### config.mk
export PLATFORM = ihp-sg13g2
export DESIGN_NAME = multicycle_controller_flat
export DESIGN_NICKNAME = d
export VERILOG_FILES = /design/src/rtl/multicycle_controller_if.sv /design/src/rtl/multicycle_controller.sv /design/src/flat_wrapper.sv
export SDC_FILE = /design/constraint.sdc
export NUM_CORES = 1
export LEC_CHECK = 0
export BUFFER_PORTS_ARGS = -buffer_cell sg13g2_buf_2
export CORE_AREA = 35 35 118 121
export DETAILED_ROUTE_END_ITERATION = 16
export DIE_AREA = 0 0 153 156
export HOLD_SLACK_MARGIN = 0.12
export PLACE_DENSITY_LB_ADDON = 0.15
export SLEW_MARGIN = 20
export SYNTH_ARGS = -nofsm -noshare
export SYNTH_HDL_FRONTEND = slang
export SYNTH_SLANG_ARGS = --single-unit
### constraint.sdc
create_clock -name clk -period 1.1 [get_ports clk]
set_input_delay 0.055 -clock clk [delete_from_list [all_inputs] [get_ports clk]]
set_output_delay 0.055 -clock clk [all_outputs]
set_load 0.01 [all_outputs]
### src/rtl/multicycle_controller_if.sv
// Control and handshake bundle between the multicycle controller (master) and
// the datapath/memory side (slave).
interface multicycle_controller_if #(
    parameter int CNT_W = 16
);
    logic [6:0]       opcode;
    logic             mem_ready;
    logic             halt_req;
    logic             imem_req;
    logic             ir_write;
    logic             pc_write;
    logic             alu_src;
    logic [1:0]       alu_op;
    logic             mem_read;
    logic             mem_write;
    logic             reg_write;
    logic             mem2reg;
    logic             busy;
    logic             halted;
    logic             illegal;
    logic             timeout;
    logic [2:0]       state_dbg;
    logic [CNT_W-1:0] retired;

    modport master (
        input  opcode, mem_ready, halt_req,
        output imem_req, ir_write, pc_write, alu_src, alu_op, mem_read, mem_write,
               reg_write, mem2reg, busy, halted, illegal, timeout, state_dbg, retired
    );

    modport slave (
        output opcode, mem_ready, halt_req,
        input  imem_req, ir_write, pc_write, alu_src, alu_op, mem_read, mem_write,
               reg_write, mem2reg, busy, halted, illegal, timeout, state_dbg, retired
    );
endinterface

### src/rtl/multicycle_controller.sv
// Moore sequencer for the multi-cycle datapath: FETCH/DECODE/EXEC/MEM/WB with a
// memory watchdog, halt handling at instruction boundaries and a retired counter.
module multicycle_controller #(
    parameter int MEM_TIMEOUT = 15,
    parameter int CNT_W       = 16
) (
    input logic                     clk,
    input logic                     reset,
    multicycle_controller_if.master bus
);
    typedef enum logic [2:0] {
        S_FETCH  = 3'd0,
        S_DECODE = 3'd1,
        S_EXEC   = 3'd2,
        S_MEM    = 3'd3,
        S_WB     = 3'd4,
        S_HALT   = 3'd5,
        S_ERROR  = 3'd6
    } state_t;

    typedef enum logic [2:0] {
        C_NONE = 3'd0,
        C_R    = 3'd1,
        C_I    = 3'd2,
        C_LD   = 3'd3,
        C_ST   = 3'd4
    } class_t;

    localparam logic [6:0] OP_R  = 7'b0110011;
    localparam logic [6:0] OP_I  = 7'b0010011;
    localparam logic [6:0] OP_LD = 7'b0000011;
    localparam logic [6:0] OP_ST = 7'b0100011;
    localparam logic [7:0] LIMIT = 8'(MEM_TIMEOUT);

    state_t           state;
    class_t           cls;
    logic [7:0]       wait_cnt;
    logic [CNT_W-1:0] retired;
    logic             illegal;
    logic             timeout;
    logic             pc_step;
    state_t           boundary;

    function automatic class_t decode_class(input logic [6:0] op);
        case (op)
            OP_R:    return C_R;
            OP_I:    return C_I;
            OP_LD:   return C_LD;
            OP_ST:   return C_ST;
            default: return C_NONE;
        endcase
    endfunction

    // A store retires in its ready MEM cycle; every other class retires in WB.
    assign pc_step  = (state == S_WB) ||
                      (state == S_MEM && cls == C_ST && bus.mem_ready);
    assign boundary = bus.halt_req ? S_HALT : S_FETCH;

    always_ff @(posedge clk or negedge reset) begin
        if (!reset) begin
            state    <= S_FETCH;
            cls      <= C_NONE;
            wait_cnt <= '0;
            retired  <= '0;
            illegal  <= 1'b0;
            timeout  <= 1'b0;
        end else begin
            // NOTE: non-blocking assignments keep every register update in this
            // block based on the pre-edge values, independent of statement order.
            if (pc_step) retired <= retired + CNT_W'(1);
            case (state)
                S_FETCH, S_MEM: begin
                    if (bus.mem_ready) begin
                        wait_cnt <= '0;
                        if (state == S_FETCH)   state <= S_DECODE;
                        else if (cls == C_ST)   state <= boundary;
                        else                    state <= S_WB;
                    end else if (wait_cnt == LIMIT) begin
                        wait_cnt <= '0;
                        timeout  <= 1'b1;
                        state    <= S_ERROR;
                    end else begin
                        wait_cnt <= wait_cnt + 8'd1;
                    end
                end
                S_DECODE: begin
                    cls <= decode_class(bus.opcode);
                    if (decode_class(bus.opcode) == C_NONE) begin
                        illegal <= 1'b1;
                        state   <= S_ERROR;
                    end else begin
                        state   <= S_EXEC;
                    end
                end
                S_EXEC:  state <= (cls == C_LD || cls == C_ST) ? S_MEM : S_WB;
                S_WB:    state <= boundary;
                S_HALT:  if (!bus.halt_req) state <= S_FETCH;
                S_ERROR: state <= S_ERROR;
                default: state <= S_ERROR;
            endcase
        end
    end

    always_comb begin
        // NOTE: every output gets a default first so no latch is inferred.
        bus.imem_req  = 1'b0;
        bus.ir_write  = 1'b0;
        bus.pc_write  = 1'b0;
        bus.alu_src   = 1'b0;
        bus.alu_op    = 2'b00;
        bus.mem_read  = 1'b0;
        bus.mem_write = 1'b0;
        bus.reg_write = 1'b0;
        bus.mem2reg   = 1'b0;
        if (reset) begin
            bus.pc_write = pc_step;
            case (state)
                S_FETCH: begin
                    bus.imem_req = 1'b1;
                    bus.ir_write = bus.mem_ready;
                end
                S_EXEC, S_MEM, S_WB: begin
                    bus.alu_src = (cls != C_R);
                    bus.alu_op  = (cls == C_R || cls == C_I) ? 2'b10 : 2'b00;
                    if (state == S_MEM) begin
                        bus.mem_read  = (cls == C_LD);
                        bus.mem_write = (cls == C_ST);
                    end
                    if (state == S_WB) begin
                        bus.reg_write = 1'b1;
                        bus.mem2reg   = (cls == C_LD);
                    end
                end
                default: ;
            endcase
        end
    end

    assign bus.busy      = (state == S_FETCH) || (state == S_DECODE) || (state == S_EXEC) ||
                           (state == S_MEM)   || (state == S_WB);
    assign bus.halted    = (state == S_HALT);
    assign bus.illegal   = illegal;
    assign bus.timeout   = timeout;
    assign bus.state_dbg = state;
    assign bus.retired   = retired;
endmodule

### src/flat_wrapper.sv
// flat-port wrapper written by rule: the top's interface ports become plain ports
module multicycle_controller_flat 
#(
    parameter int MEM_TIMEOUT = 15,
    parameter int CNT_W       = 16
)
  (clk, reset, bus_opcode, bus_mem_ready, bus_halt_req, bus_imem_req, bus_ir_write, bus_pc_write, bus_alu_src, bus_alu_op, bus_mem_read, bus_mem_write, bus_reg_write, bus_mem2reg, bus_busy, bus_halted, bus_illegal, bus_timeout, bus_state_dbg, bus_retired);
  multicycle_controller_if #(.CNT_W(CNT_W)) bus_i ();
  input logic clk;
  input logic reset;
  input wire logic [$bits(bus_i.opcode)-1:0] bus_opcode;
  input wire logic [$bits(bus_i.mem_ready)-1:0] bus_mem_ready;
  input wire logic [$bits(bus_i.halt_req)-1:0] bus_halt_req;
  output wire logic [$bits(bus_i.imem_req)-1:0] bus_imem_req;
  output wire logic [$bits(bus_i.ir_write)-1:0] bus_ir_write;
  output wire logic [$bits(bus_i.pc_write)-1:0] bus_pc_write;
  output wire logic [$bits(bus_i.alu_src)-1:0] bus_alu_src;
  output wire logic [$bits(bus_i.alu_op)-1:0] bus_alu_op;
  output wire logic [$bits(bus_i.mem_read)-1:0] bus_mem_read;
  output wire logic [$bits(bus_i.mem_write)-1:0] bus_mem_write;
  output wire logic [$bits(bus_i.reg_write)-1:0] bus_reg_write;
  output wire logic [$bits(bus_i.mem2reg)-1:0] bus_mem2reg;
  output wire logic [$bits(bus_i.busy)-1:0] bus_busy;
  output wire logic [$bits(bus_i.halted)-1:0] bus_halted;
  output wire logic [$bits(bus_i.illegal)-1:0] bus_illegal;
  output wire logic [$bits(bus_i.timeout)-1:0] bus_timeout;
  output wire logic [$bits(bus_i.state_dbg)-1:0] bus_state_dbg;
  output wire logic [$bits(bus_i.retired)-1:0] bus_retired;
  assign bus_i.opcode = bus_opcode;
  assign bus_i.mem_ready = bus_mem_ready;
  assign bus_i.halt_req = bus_halt_req;
  assign bus_imem_req = bus_i.imem_req;
  assign bus_ir_write = bus_i.ir_write;
  assign bus_pc_write = bus_i.pc_write;
  assign bus_alu_src = bus_i.alu_src;
  assign bus_alu_op = bus_i.alu_op;
  assign bus_mem_read = bus_i.mem_read;
  assign bus_mem_write = bus_i.mem_write;
  assign bus_reg_write = bus_i.reg_write;
  assign bus_mem2reg = bus_i.mem2reg;
  assign bus_busy = bus_i.busy;
  assign bus_halted = bus_i.halted;
  assign bus_illegal = bus_i.illegal;
  assign bus_timeout = bus_i.timeout;
  assign bus_state_dbg = bus_i.state_dbg;
  assign bus_retired = bus_i.retired;
  multicycle_controller #(.MEM_TIMEOUT(MEM_TIMEOUT), .CNT_W(CNT_W)) u_core (.clk(clk), .reset(reset), .bus(bus_i));
endmodule
==> results of run 1 <==
synthesized netlist by cell type (2+ instances only):
cell type,n
nand2b_1,4
buf_1,4
nor2_1,9
buf_2,2
nand3_1,7
inv_1,11
nor2b_1,7
nand4_1,4
buf_4,2
xnor2_1,9
and2_1,4
xor2_1,9
dfrbpq_1,32
nand2_1,24
and4_1,2
a21oi_1,10
o21ai_1,15
a21o_1,4
nor4_1,6
and3_1,2
nor3_2,5
a22oi_1,2
nand3b_1,2
nor3_1,14
or2_1,4
registers in the layout, indices dropped and copies added (netlist names):
signal,count
u_core.bus.retired,16
u_core.bus.timeout,1
u_core.cls,3
u_core.wait_cnt,8
u_core.bus.state_dbg,3
u_core.bus.illegal,1
area by class of cell:
type / count / share of cell area
timing repair buffer: 110 / 0.2278
inverter: 11 / 0.01340
sequential: 32 / 0.3524
clock buffer: 16 / 0.04060
tie: 1 / 0.001624
multi-input combinational: 148 / 0.3642
worst max-delay path, delay by kind of cell (launching register included):
kind	cells	cell delay [ns]
AND/OR/NAND/NOR	4	0.46
buffers and inverters	2	0.20
flip-flops	1	0.17
path summary, 6_finish.rpt:
check / end / from / depth (start not counted)
max: bus_pc_write / u_core.cls[1] / 6
min: u_core.cls[0] / bus_opcode[6] / 5
max reg2reg: u_core.bus.retired[10] / u_core.cls[1] / 7
min reg2reg: u_core.bus.retired[15] / u_core.bus.retired[15] / 1
max in group asynchronous: u_core.bus.retired[14] / reset / 4
min in group asynchronous: u_core.cls[1] / reset / 2
logic make-up (layout without fill, tap and decap cells):
| logic type | count (synthesis) | count (layout) | share of synthesized area |
|---|---|---|---|
| AOI/OAI and AO/OA | 32 | 32 | 0.09668 |
| and+or+nand+nor | 97 | 97 | 0.2828 |
| other | 1 | 1 | 0.002236 |
| xor gates and xnor gates | 18 | 18 | 0.08049 |
| buffers and inverters | 20 | 137 | 0.04919 |
| muxes | 1 | 1 | 0.005590 |
| DFF | 32 | 32 | 0.4830 |
per-layer routing:
metal / vias to the layer above / wire length, µm
Metal1: 942 / -
Metal2: 749 / 4026
Metal3: 17 / 3008
Metal4: 0 / 94
Metal5: - / 0
power by group:
part	internal [mW]	total, mW	switching (mW)
Clock	0.370	0.653	0.282
Sequential	2.03	2.21	0.177
Combinational	0.854	1.77	0.918
through the flow:
| step | util | setup WS [ns] |
|---|---|---|
| 2_1_floorplan | - | -0.01611 |
| 3_3_place_gp | 0.5624 | 0.01829 |
| 3_5_place_dp | 0.5624 | -0.04195 |
| 4_1_cts | 0.6165 | -0.02734 |
| 5_1_grt | 0.6509 | -0.06722 |
| 6_report | 0.6509 | 0.008558 |
cell usage in the layout, fill, tap and decap left out, types with 5 or more instances in the layout:
cell type,n
buf_1,54
buf_2,52
dfrbpq_1,28
nand2_1,23
o21ai_1,15
inv_1,11
buf_4,11
nor3_2,10
nor3_1,9
xnor2_1,9
xor2_1,9
a21oi_1,8
nand3_1,7
nor2b_1,6
nor2_1,6
nor4_2,5
dlygate4sd3_1,5
timing repair:
action                                 CTS  global route
pin swaps                                3            22
endpoints found under the hold margin    5             0
gates resized for setup                  6            26
hold buffers                             5             0
setup endpoints to repair               14            23
setup buffers                            9            13
==> results.yml, run 1 <==
clock_tree:
  clockBufferDepth: 2
  cts.sinks: 32
  cts-root-buf: "buf_4"
  cts_made_buffers: 9
  worstSkewPairLatency_ns: 0.21
  cts_tree: "built"
  ctsHtreeMaxLevel: 3
  path_clk_slew_ns: 0.04
setup_path:
  crit_fanout: 3
  crit_chain: "nand2b_2, nor4_2, buf_1, or2_1, and2_1, buf_2"
  path_class: "flop to output port"
  start_kind: "flop"
  cp-end-kind: "output port"
  r2r_slack_ns: 0.02
  critPathMaxStageDelay_ns: 0.17
  cpMaxStageDelayCell: "dfrbpq_1"
  crit_arrival_ns: 1.04
  worstPathRequired_ns: 1.04
floorplanning:
  dieWidth_um: 153
  taps: 0
  io_pins: 44
  fp.dieArea_um2: 23870
  die_height_um: 156
  coreArea_um2: 6866
  rows: 22
  initial_core_util: 0.4728
global_route:
  grt_max_degree: 9
  metal3_usage: 0.06309
  antenna_found_initial: 0
  grtUsagemetal2: 0.09697
  grt-ovfl-total: 0
  grt-busiest-layer: "Metal2"
  use_metal4: 0
  grt_pass1_wl_mm: 10.71
  grt_usage: 0.03910
  first_global_vias: 1678
route:
  drt-total-wl_mm: 7.128
  drt_iter0_drc: 69
  post-route-drc-count: 0
  vias: 1708
  viasPerCell: 5.371
  drtAntennaViolNets: 0
  wire_per_inst_um: 22.42
  drtPass1Iterations: 5
final_layout:
  area_growth_pct: 37.67
  drive_above_1_share: 0.3019
  seq_area_um2: 1575
  antennaDiodeCount: 0
  layout.nets: 324
  fillers: 359
  design_area_um2: 4469
  fin_cells: 318
  multi_input_area_um2: 1628
logic_synthesis:
  synth.distinct_cells: 32
  synth_top_area_share: 0.4830
  synth_area_leaders: "dfrbpq_1, nand2_1, o21ai_1"
  yosysTopAreaCell: "dfrbpq_1"
  yosys_warnings: 1
  yosys_register_bits: 32
  synth_flop_cell: "dfrbpq_1"
  synthCells: 201
  synth_nets: 212
  synth_area_um2: 3246
  yosysSeqAreaShare: 0.4830
  syn_area_per_cell_um2: 16.15
sta:
  whs_ns: 0.1866
  rsz0062_at_grt: "yes"
  fanout_violations: 0
  tns_ns: 0
  setup_viol: 0
  finClkSkew_ns: 0.005655
  maxSlewHeadroom: 0.8997
  hold_viol_final: 0
  max_clock_freq_mhz: 916.2
  worstMarginPinSlew_ns: 0.2515
  period_share: 0.9922
  slew_viol_final: 0
  period_minus_slack_ns: 1.091
pwr:
  ir_drop_v: 0.01124
  powerDensity_nw_per_um2: 1036
  power_mw: 4.631
  power_leakage_nw: 174.2
placed_design:
  place_area_um2: 3861
  portBuffers: 42
  gp_congestion: 0.5286
  dp_cells: 277
  hpwl_mm: 5.501
job:
  maxCapViolCount: 0
min_path:
  min_path_type: "input pin to flop"
outcome:
  status: "complete, no violations"
Note: power is estimated with default switching activity, not from simulation.
==> run 2: changes to the inputs <==
--- a/config.mk
+++ b/config.mk
@@ -10,6 +10,7 @@
 export DETAILED_ROUTE_END_ITERATION = 16
 export DIE_AREA = 0 0 153 156
 export HOLD_SLACK_MARGIN = 0.12
+export MAX_ROUTING_LAYER = Metal4
 export PLACE_DENSITY_LB_ADDON = 0.15
 export SLEW_MARGIN = 20
 export SYNTH_ARGS = -nofsm -noshare
==> run 2 against run 1 <==
The flow now finishes with violations (negative setup slack). Worst hold slack about the same. Clock-buffer cell count is the same. Cell count did not move. Flip-flop and latch count stayed put. Highest routed layer unchanged.
==> results.yml, run 2 (synthesized netlist as in run 1, its figures left out) <==
outcome:
  status: "finished, violations left"
  violations: "negative setup slack"
placed_design:
  place_area_um2: 3861
  hpwl_mm: 5.501
  gp_congestion: 0.6423
  dp_cells: 277
  place_ws_ns: -0.04195
  portBuffers: 42
final_layout:
  seq_area_um2: 1575
  multi_input_area_um2: 1628
  largest_register_ffs: 16
  antennaDiodeCount: 0
  fin_cells: 318
  design_area_um2: 4471
  regMostFlops: "u_core.bus.retired"
  drive_above_1_share: 0.3050
  final_cell_mix: "buf_1, buf_2, dfrbpq_1"
  fillers: 359
  final_util: 0.6512
  area_growth_pct: 37.73
  final_common_cell: "buf_1"
  layout.nets: 324
  reg_top3: "u_core.bus.retired: 16 flops, u_core.wait_cnt: 8 flops"
pwr:
  switchingPower_mw: 1.379
  p_int_mw: 3.255
  comb_power_share: 0.383
  powerDensity_nw_per_um2: 1037
  power_leakage_nw: 174.3
  ir_drop_v: 0.01125
  p_seq_frac: 0.476
  clkPwrFrac: 0.141
  power_switching_share: 0.2976
floorplanning:
  fp.dieArea_um2: 23870
  coreArea_um2: 6866
  io_pins: 44
  rows: 22
  taps: 0
  dieWidth_um: 153
  initial_core_util: 0.4728
  die_height_um: 156
route:
  drtAntennaViolNets: 0
  wire_per_inst_um: 22.62
  drt_iter0_drc: 71
  drt-total-wl_mm: 7.192
  vias: 1704
  post-route-drc-count: 0
  viasPerCell: 5.358
  drtPass1Iterations: 4
min_path:
  min_path_type: "input pin to flop"
  hold_depth: 5
global_route:
  grt-busiest-layer: "Metal2"
  metal3_usage: 0.06251
  grtUsagemetal2: 0.09790
  first_global_vias: 1684
  antenna_found_initial: 0
  grt_max_degree: 9
  grt_usage: 0.05428
  use_metal4: 0
  grt-ovfl-total: 0
  grt_pass1_wl_mm: 10.75
setup_path:
  path_class: "flop to output port"
  cp-end-kind: "output port"
  crit_fanout: 3
  crit_arrival_ns: 1.09
  worstPathRequired_ns: 1.04
  start_kind: "flop"
  rr_worst_depth: 7
sta:
  layout_setup_ws_ns: -0.04759
  maxSlewHeadroom: 0.8966
  period_minus_slack_ns: 1.148
  hold_viol_final: 0
  worstMarginPinSlew_ns: 0.2592
  max_clock_freq_mhz: 871.4
  fanout_violations: 0
  period_share: 1.043
  rsz0062_at_grt: "yes"
  slew_viol_final: 0
  whs_ns: 0.1866
  finClkSkew_ns: 0.004486
  setup_viol: 11
clock_tree:
  cts.sinks: 32
  cts_made_buffers: 9
  ctsHtreeMaxLevel: 3
  cts-root-buf: "buf_4"
  worstSkewPairLatency_ns: 0.21
  clockBufferDepth: 2
  path_clk_slew_ns: 0.04
  cts_tree: "built"
job:
  maxCapViolCount: 0
-- run 2: cell count changes in the layout (fill, tap and decap cells not counted) --
cell   delta
inv_2     +1
inv_1     -1
-- run 2: power groups by stage --
stage / Combinational, mW / Sequential [mW] / Clock [mW]
6_report: 1.77 / 2.21 / 0.652
3_5_place_dp: 1.50 / 2.21 / 0
3_3_place_gp: 1.48 / 2.20 / 0
2_1_floorplan: 0.879 / 2.26 / 0
5_1_grt: 1.94 / 2.24 / 0.720
4_1_cts: 1.57 / 2.19 / 0.672
-- run 2: final timing paths --
kind,start,end,slack (ns)
min,bus_opcode[6],u_core.cls[0],0.19
max reg2reg,u_core.bus.state_dbg[2],u_core.bus.retired[10],-0.04
max in group asynchronous,reset,u_core.bus.retired[14],0.31
min reg2reg,u_core.bus.retired[15],u_core.bus.retired[15],0.27
min in group asynchronous,reset,u_core.cls[1],0.42
max,u_core.bus.state_dbg[2],bus_pc_write,-0.05
-- run 2: area by class of cell --
cell class,instances,share of cell area
Clock buffer,16,0.04058
Inverter,11,0.01380
Timing Repair Buffer,110,0.2277
Multi-Input combinational cell,148,0.3640
Tie cell,1,0.001623
Sequential cell,32,0.3523
-- run 2: timing repair --
| action | 4_1_cts | 5_1_grt |
|---|---|---|
| pin swaps | 3 | 21 |
| hold buffers | 5 | 0 |
| endpoints found under the setup margin | 14 | 23 |
| endpoints found under the hold margin | 5 | 0 |
| setup buffers | 9 | 13 |
| gates resized for setup | 6 | 27 |
-- run 2: routing by layer --
metal | part of all wire | vias up | routed length [µm]
Metal1 | - | 941 | -
Metal2 | 0.58 | 751 | 4140
Metal3 | 0.42 | 12 | 2991
Metal4 | 0.0083 | 0 | 60
Metal5 | 0 | - | 0
-- run 2: through the flow --
step | TNS, ns | power (mW)
finish | -0.2901 | 4.635
global route | -1.253 | 4.904
CTS | -0.09239 | 4.439
detailed placement | -0.1498 | 3.710
global placement | 0 | 3.677
floorplan | -0.06665 | 3.141
-- run 2: critical path, cell delays in order, from the launching register on --
cell and delay (ns):
dfrbpq_2 0.19, nand3b_1 0.13, nor4_2 0.15, buf_1 0.11, or2_1 0.11, and2_1 0.10
buf_2 0.09
==> run 3: changes to the inputs <==
--- a/config.mk
+++ b/config.mk
@@ -12,6 +12,7 @@
 export HOLD_SLACK_MARGIN = 0.12
 export MAX_ROUTING_LAYER = Metal4
 export PLACE_DENSITY_LB_ADDON = 0.15
+export RECOVER_POWER = 50
 export SLEW_MARGIN = 20
 export SYNTH_ARGS = -nofsm -noshare
 export SYNTH_HDL_FRONTEND = slang
==> run 3 against run 2 <==
The run still ends with negative setup slack unresolved. Fmax down 0.39%. Flip-flop and latch count did not move. Design area is 0.81% lower. Cell count stayed put. Core utilization fell by 0.53 points. Via count up 0.35%. Die area is the same. Combinational power barely moved. Setup slack got worse by 0.0045 ns. Worst hold slack about the same. Sequential share of layout area grew 0.29 points. First-iteration DRC count rose by 9.9%. Highest routed layer unchanged.
==> results.yml, run 3 (synthesized netlist as in run 1, its figures left out) <==
global_route:
  grt-busiest-layer: "Metal2"
  grt_usage: 0.05428
  antenna_found_initial: 0
  first_global_vias: 1684
  grt_max_degree: 9
  use_metal4: 0
  metal3_usage: 0.06251
  grt-ovfl-total: 0
  grtUsagemetal2: 0.09790
  grt_pass1_wl_mm: 10.75
pwr:
  powerDensity_nw_per_um2: 1040
  clkPwrFrac: 0.141
  power_leakage_nw: 174.7
  power_switching_share: 0.3000
  power_mw: 4.610
  comb_power_share: 0.380
  switchingPower_mw: 1.383
  p_int_mw: 3.227
  p_seq_frac: 0.479
  ir_drop_v: 0.01124
final_layout:
  fillers: 362
  regMostFlops: "u_core.bus.retired"
  multi_input_area_um2: 1628
  drive_above_1_share: 0.2421
  layout.nets: 324
  final_common_cell: "buf_1"
  reg_top3: "u_core.bus.retired: 16 flops, u_core.wait_cnt: 8 flops"
  largest_register_ffs: 16
  seq_area_um2: 1575
  area_growth_pct: 36.61
  final_util: 0.6459
  final_cell_mix: "buf_1, buf_2, dfrbpq_1"
  antennaDiodeCount: 0
sta:
  fanout_violations: 0
  rsz0062_at_grt: "yes"
  slew_viol_final: 0
  period_share: 1.047
  finClkSkew_ns: 0.004943
  period_minus_slack_ns: 1.152
  layout_setup_ws_ns: -0.05212
  worstMarginPinSlew_ns: 0.2594
  max_clock_freq_mhz: 868.0
  setup_viol: 11
  hold_viol_final: 0
  maxSlewHeadroom: 0.8966
floorplanning:
  die_height_um: 156
  rows: 22
  taps: 0
  io_pins: 44
  initial_core_util: 0.4728
  dieWidth_um: 153
  coreArea_um2: 6866
  fp.dieArea_um2: 23870
setup_path:
  cpLargestDelayFamily: "simple AND/OR/NAND/NOR gates"
  crit_arrival_ns: 1.10
  cp.buffers_inverters: 2
  start_kind: "flop"
  critPathMaxStageDelay_ns: 0.19
  rr_worst_depth: 7
  crit_cells: 6
  crit_chain: "nand3b_1, nor4_2, buf_1, or2_1, and2_1, buf_2"
  cp-end-kind: "output port"
  worstPathRequired_ns: 1.04
  crit_fanout: 3
  path_class: "flop to output port"
  cpMaxStageDelayCell: "dfrbpq_2"
clock_tree:
  clockBufferDepth: 2
  cts_tree: "built"
  ctsHtreeMaxLevel: 3
  path_clk_slew_ns: 0.04
  worstSkewPairLatency_ns: 0.21
  cts-root-buf: "buf_4"
  cts_made_buffers: 9
  cts.sinks: 32
placed_design:
  portBuffers: 42
  hpwl_mm: 5.501
  gp_congestion: 0.6423
  place_ws_ns: -0.04195
route:
  viasPerCell: 5.377
  post-route-drc-count: 0
  wire_per_inst_um: 22.58
  drtAntennaViolNets: 0
  vias: 1710
  drt-total-wl_mm: 7.181
  drtPass1Iterations: 4
  drt_iter0_drc: 78
min_path:
  min_path_type: "input pin to flop"
  hold_depth: 5
outcome:
  violations: "negative setup slack"
  status: "finished, violations left"
job:
  maxCapViolCount: 0
-- run 3: metrics by stage --
| step | hold slack [ns] | cell area (µm²) | TNS, ns | cells |
|---|---|---|---|---|
| global route | 0.1947 | 4434 | -1.268 | 318 |
| finish | 0.1869 | 4434 | -0.3053 | 318 |
| detailed placement | 0.2685 | 3861 | -0.1498 | 277 |
| global placement | 0.2659 | 3861 | 0 | 277 |
| CTS | 0.1779 | 4233 | -0.09239 | 307 |
| floorplan | 0.1520 | 3257 | -0.06665 | 201 |
-- run 3: layer usage --
metal	vias up	wire (µm)
Metal4	0	52
Metal2	756	4132
Metal5	-	0
Metal1	941	-
Metal3	13	2995
-- run 3: worst min-delay path, cell delays in order --
cell	delay, ns
buf_2	0.05
nor4_1	0.04
buf_1	0.11
nand2_1	0.05
o21ai_1	0.05
-- run 3: final cells by class --
class                           count  share of cell area
Tie cell                            1            0.001637
Clock buffer                       16             0.04092
Timing Repair Buffer              110              0.2214
Inverter                           11             0.01391
Multi-Input combinational cell    148              0.3670
Sequential cell                    32              0.3552
-- run 3: worst paths after layout --
check	start	endpoint	slack [ns]
max in group asynchronous	reset	u_core.bus.retired[5]	0.26
setup reg to reg	u_core.bus.state_dbg[2]	u_core.bus.retired[10]	-0.04
setup / recovery	u_core.bus.state_dbg[2]	bus_pc_write	-0.05
hold reg to reg	u_core.bus.retired[15]	u_core.bus.retired[15]	0.27
hold / removal	bus_opcode[6]	u_core.cls[0]	0.19
min in group asynchronous	reset	u_core.cls[1]	0.42
-- run 3: repair_timing --
action                                 4_1_cts  5_1_grt
setup buffers                                9       13
hold buffers                                 5        0
endpoints found under the hold margin        5        0
setup endpoints to repair                   14       23
gates cloned                                 0        0
resized for setup                            6       27
pin swaps                                    3       21
-- run 3: power by group through the flow --
stage | clock network, mW | logic, mW | registers, mW
after global routing | 0.720 | 1.92 | 2.24
after detailed placement | 0 | 1.50 | 2.21
after global placement | 0 | 1.48 | 2.20
after CTS | 0.672 | 1.57 | 2.19
after floorplan | 0 | 0.879 | 2.26
final | 0.651 | 1.75 | 2.21
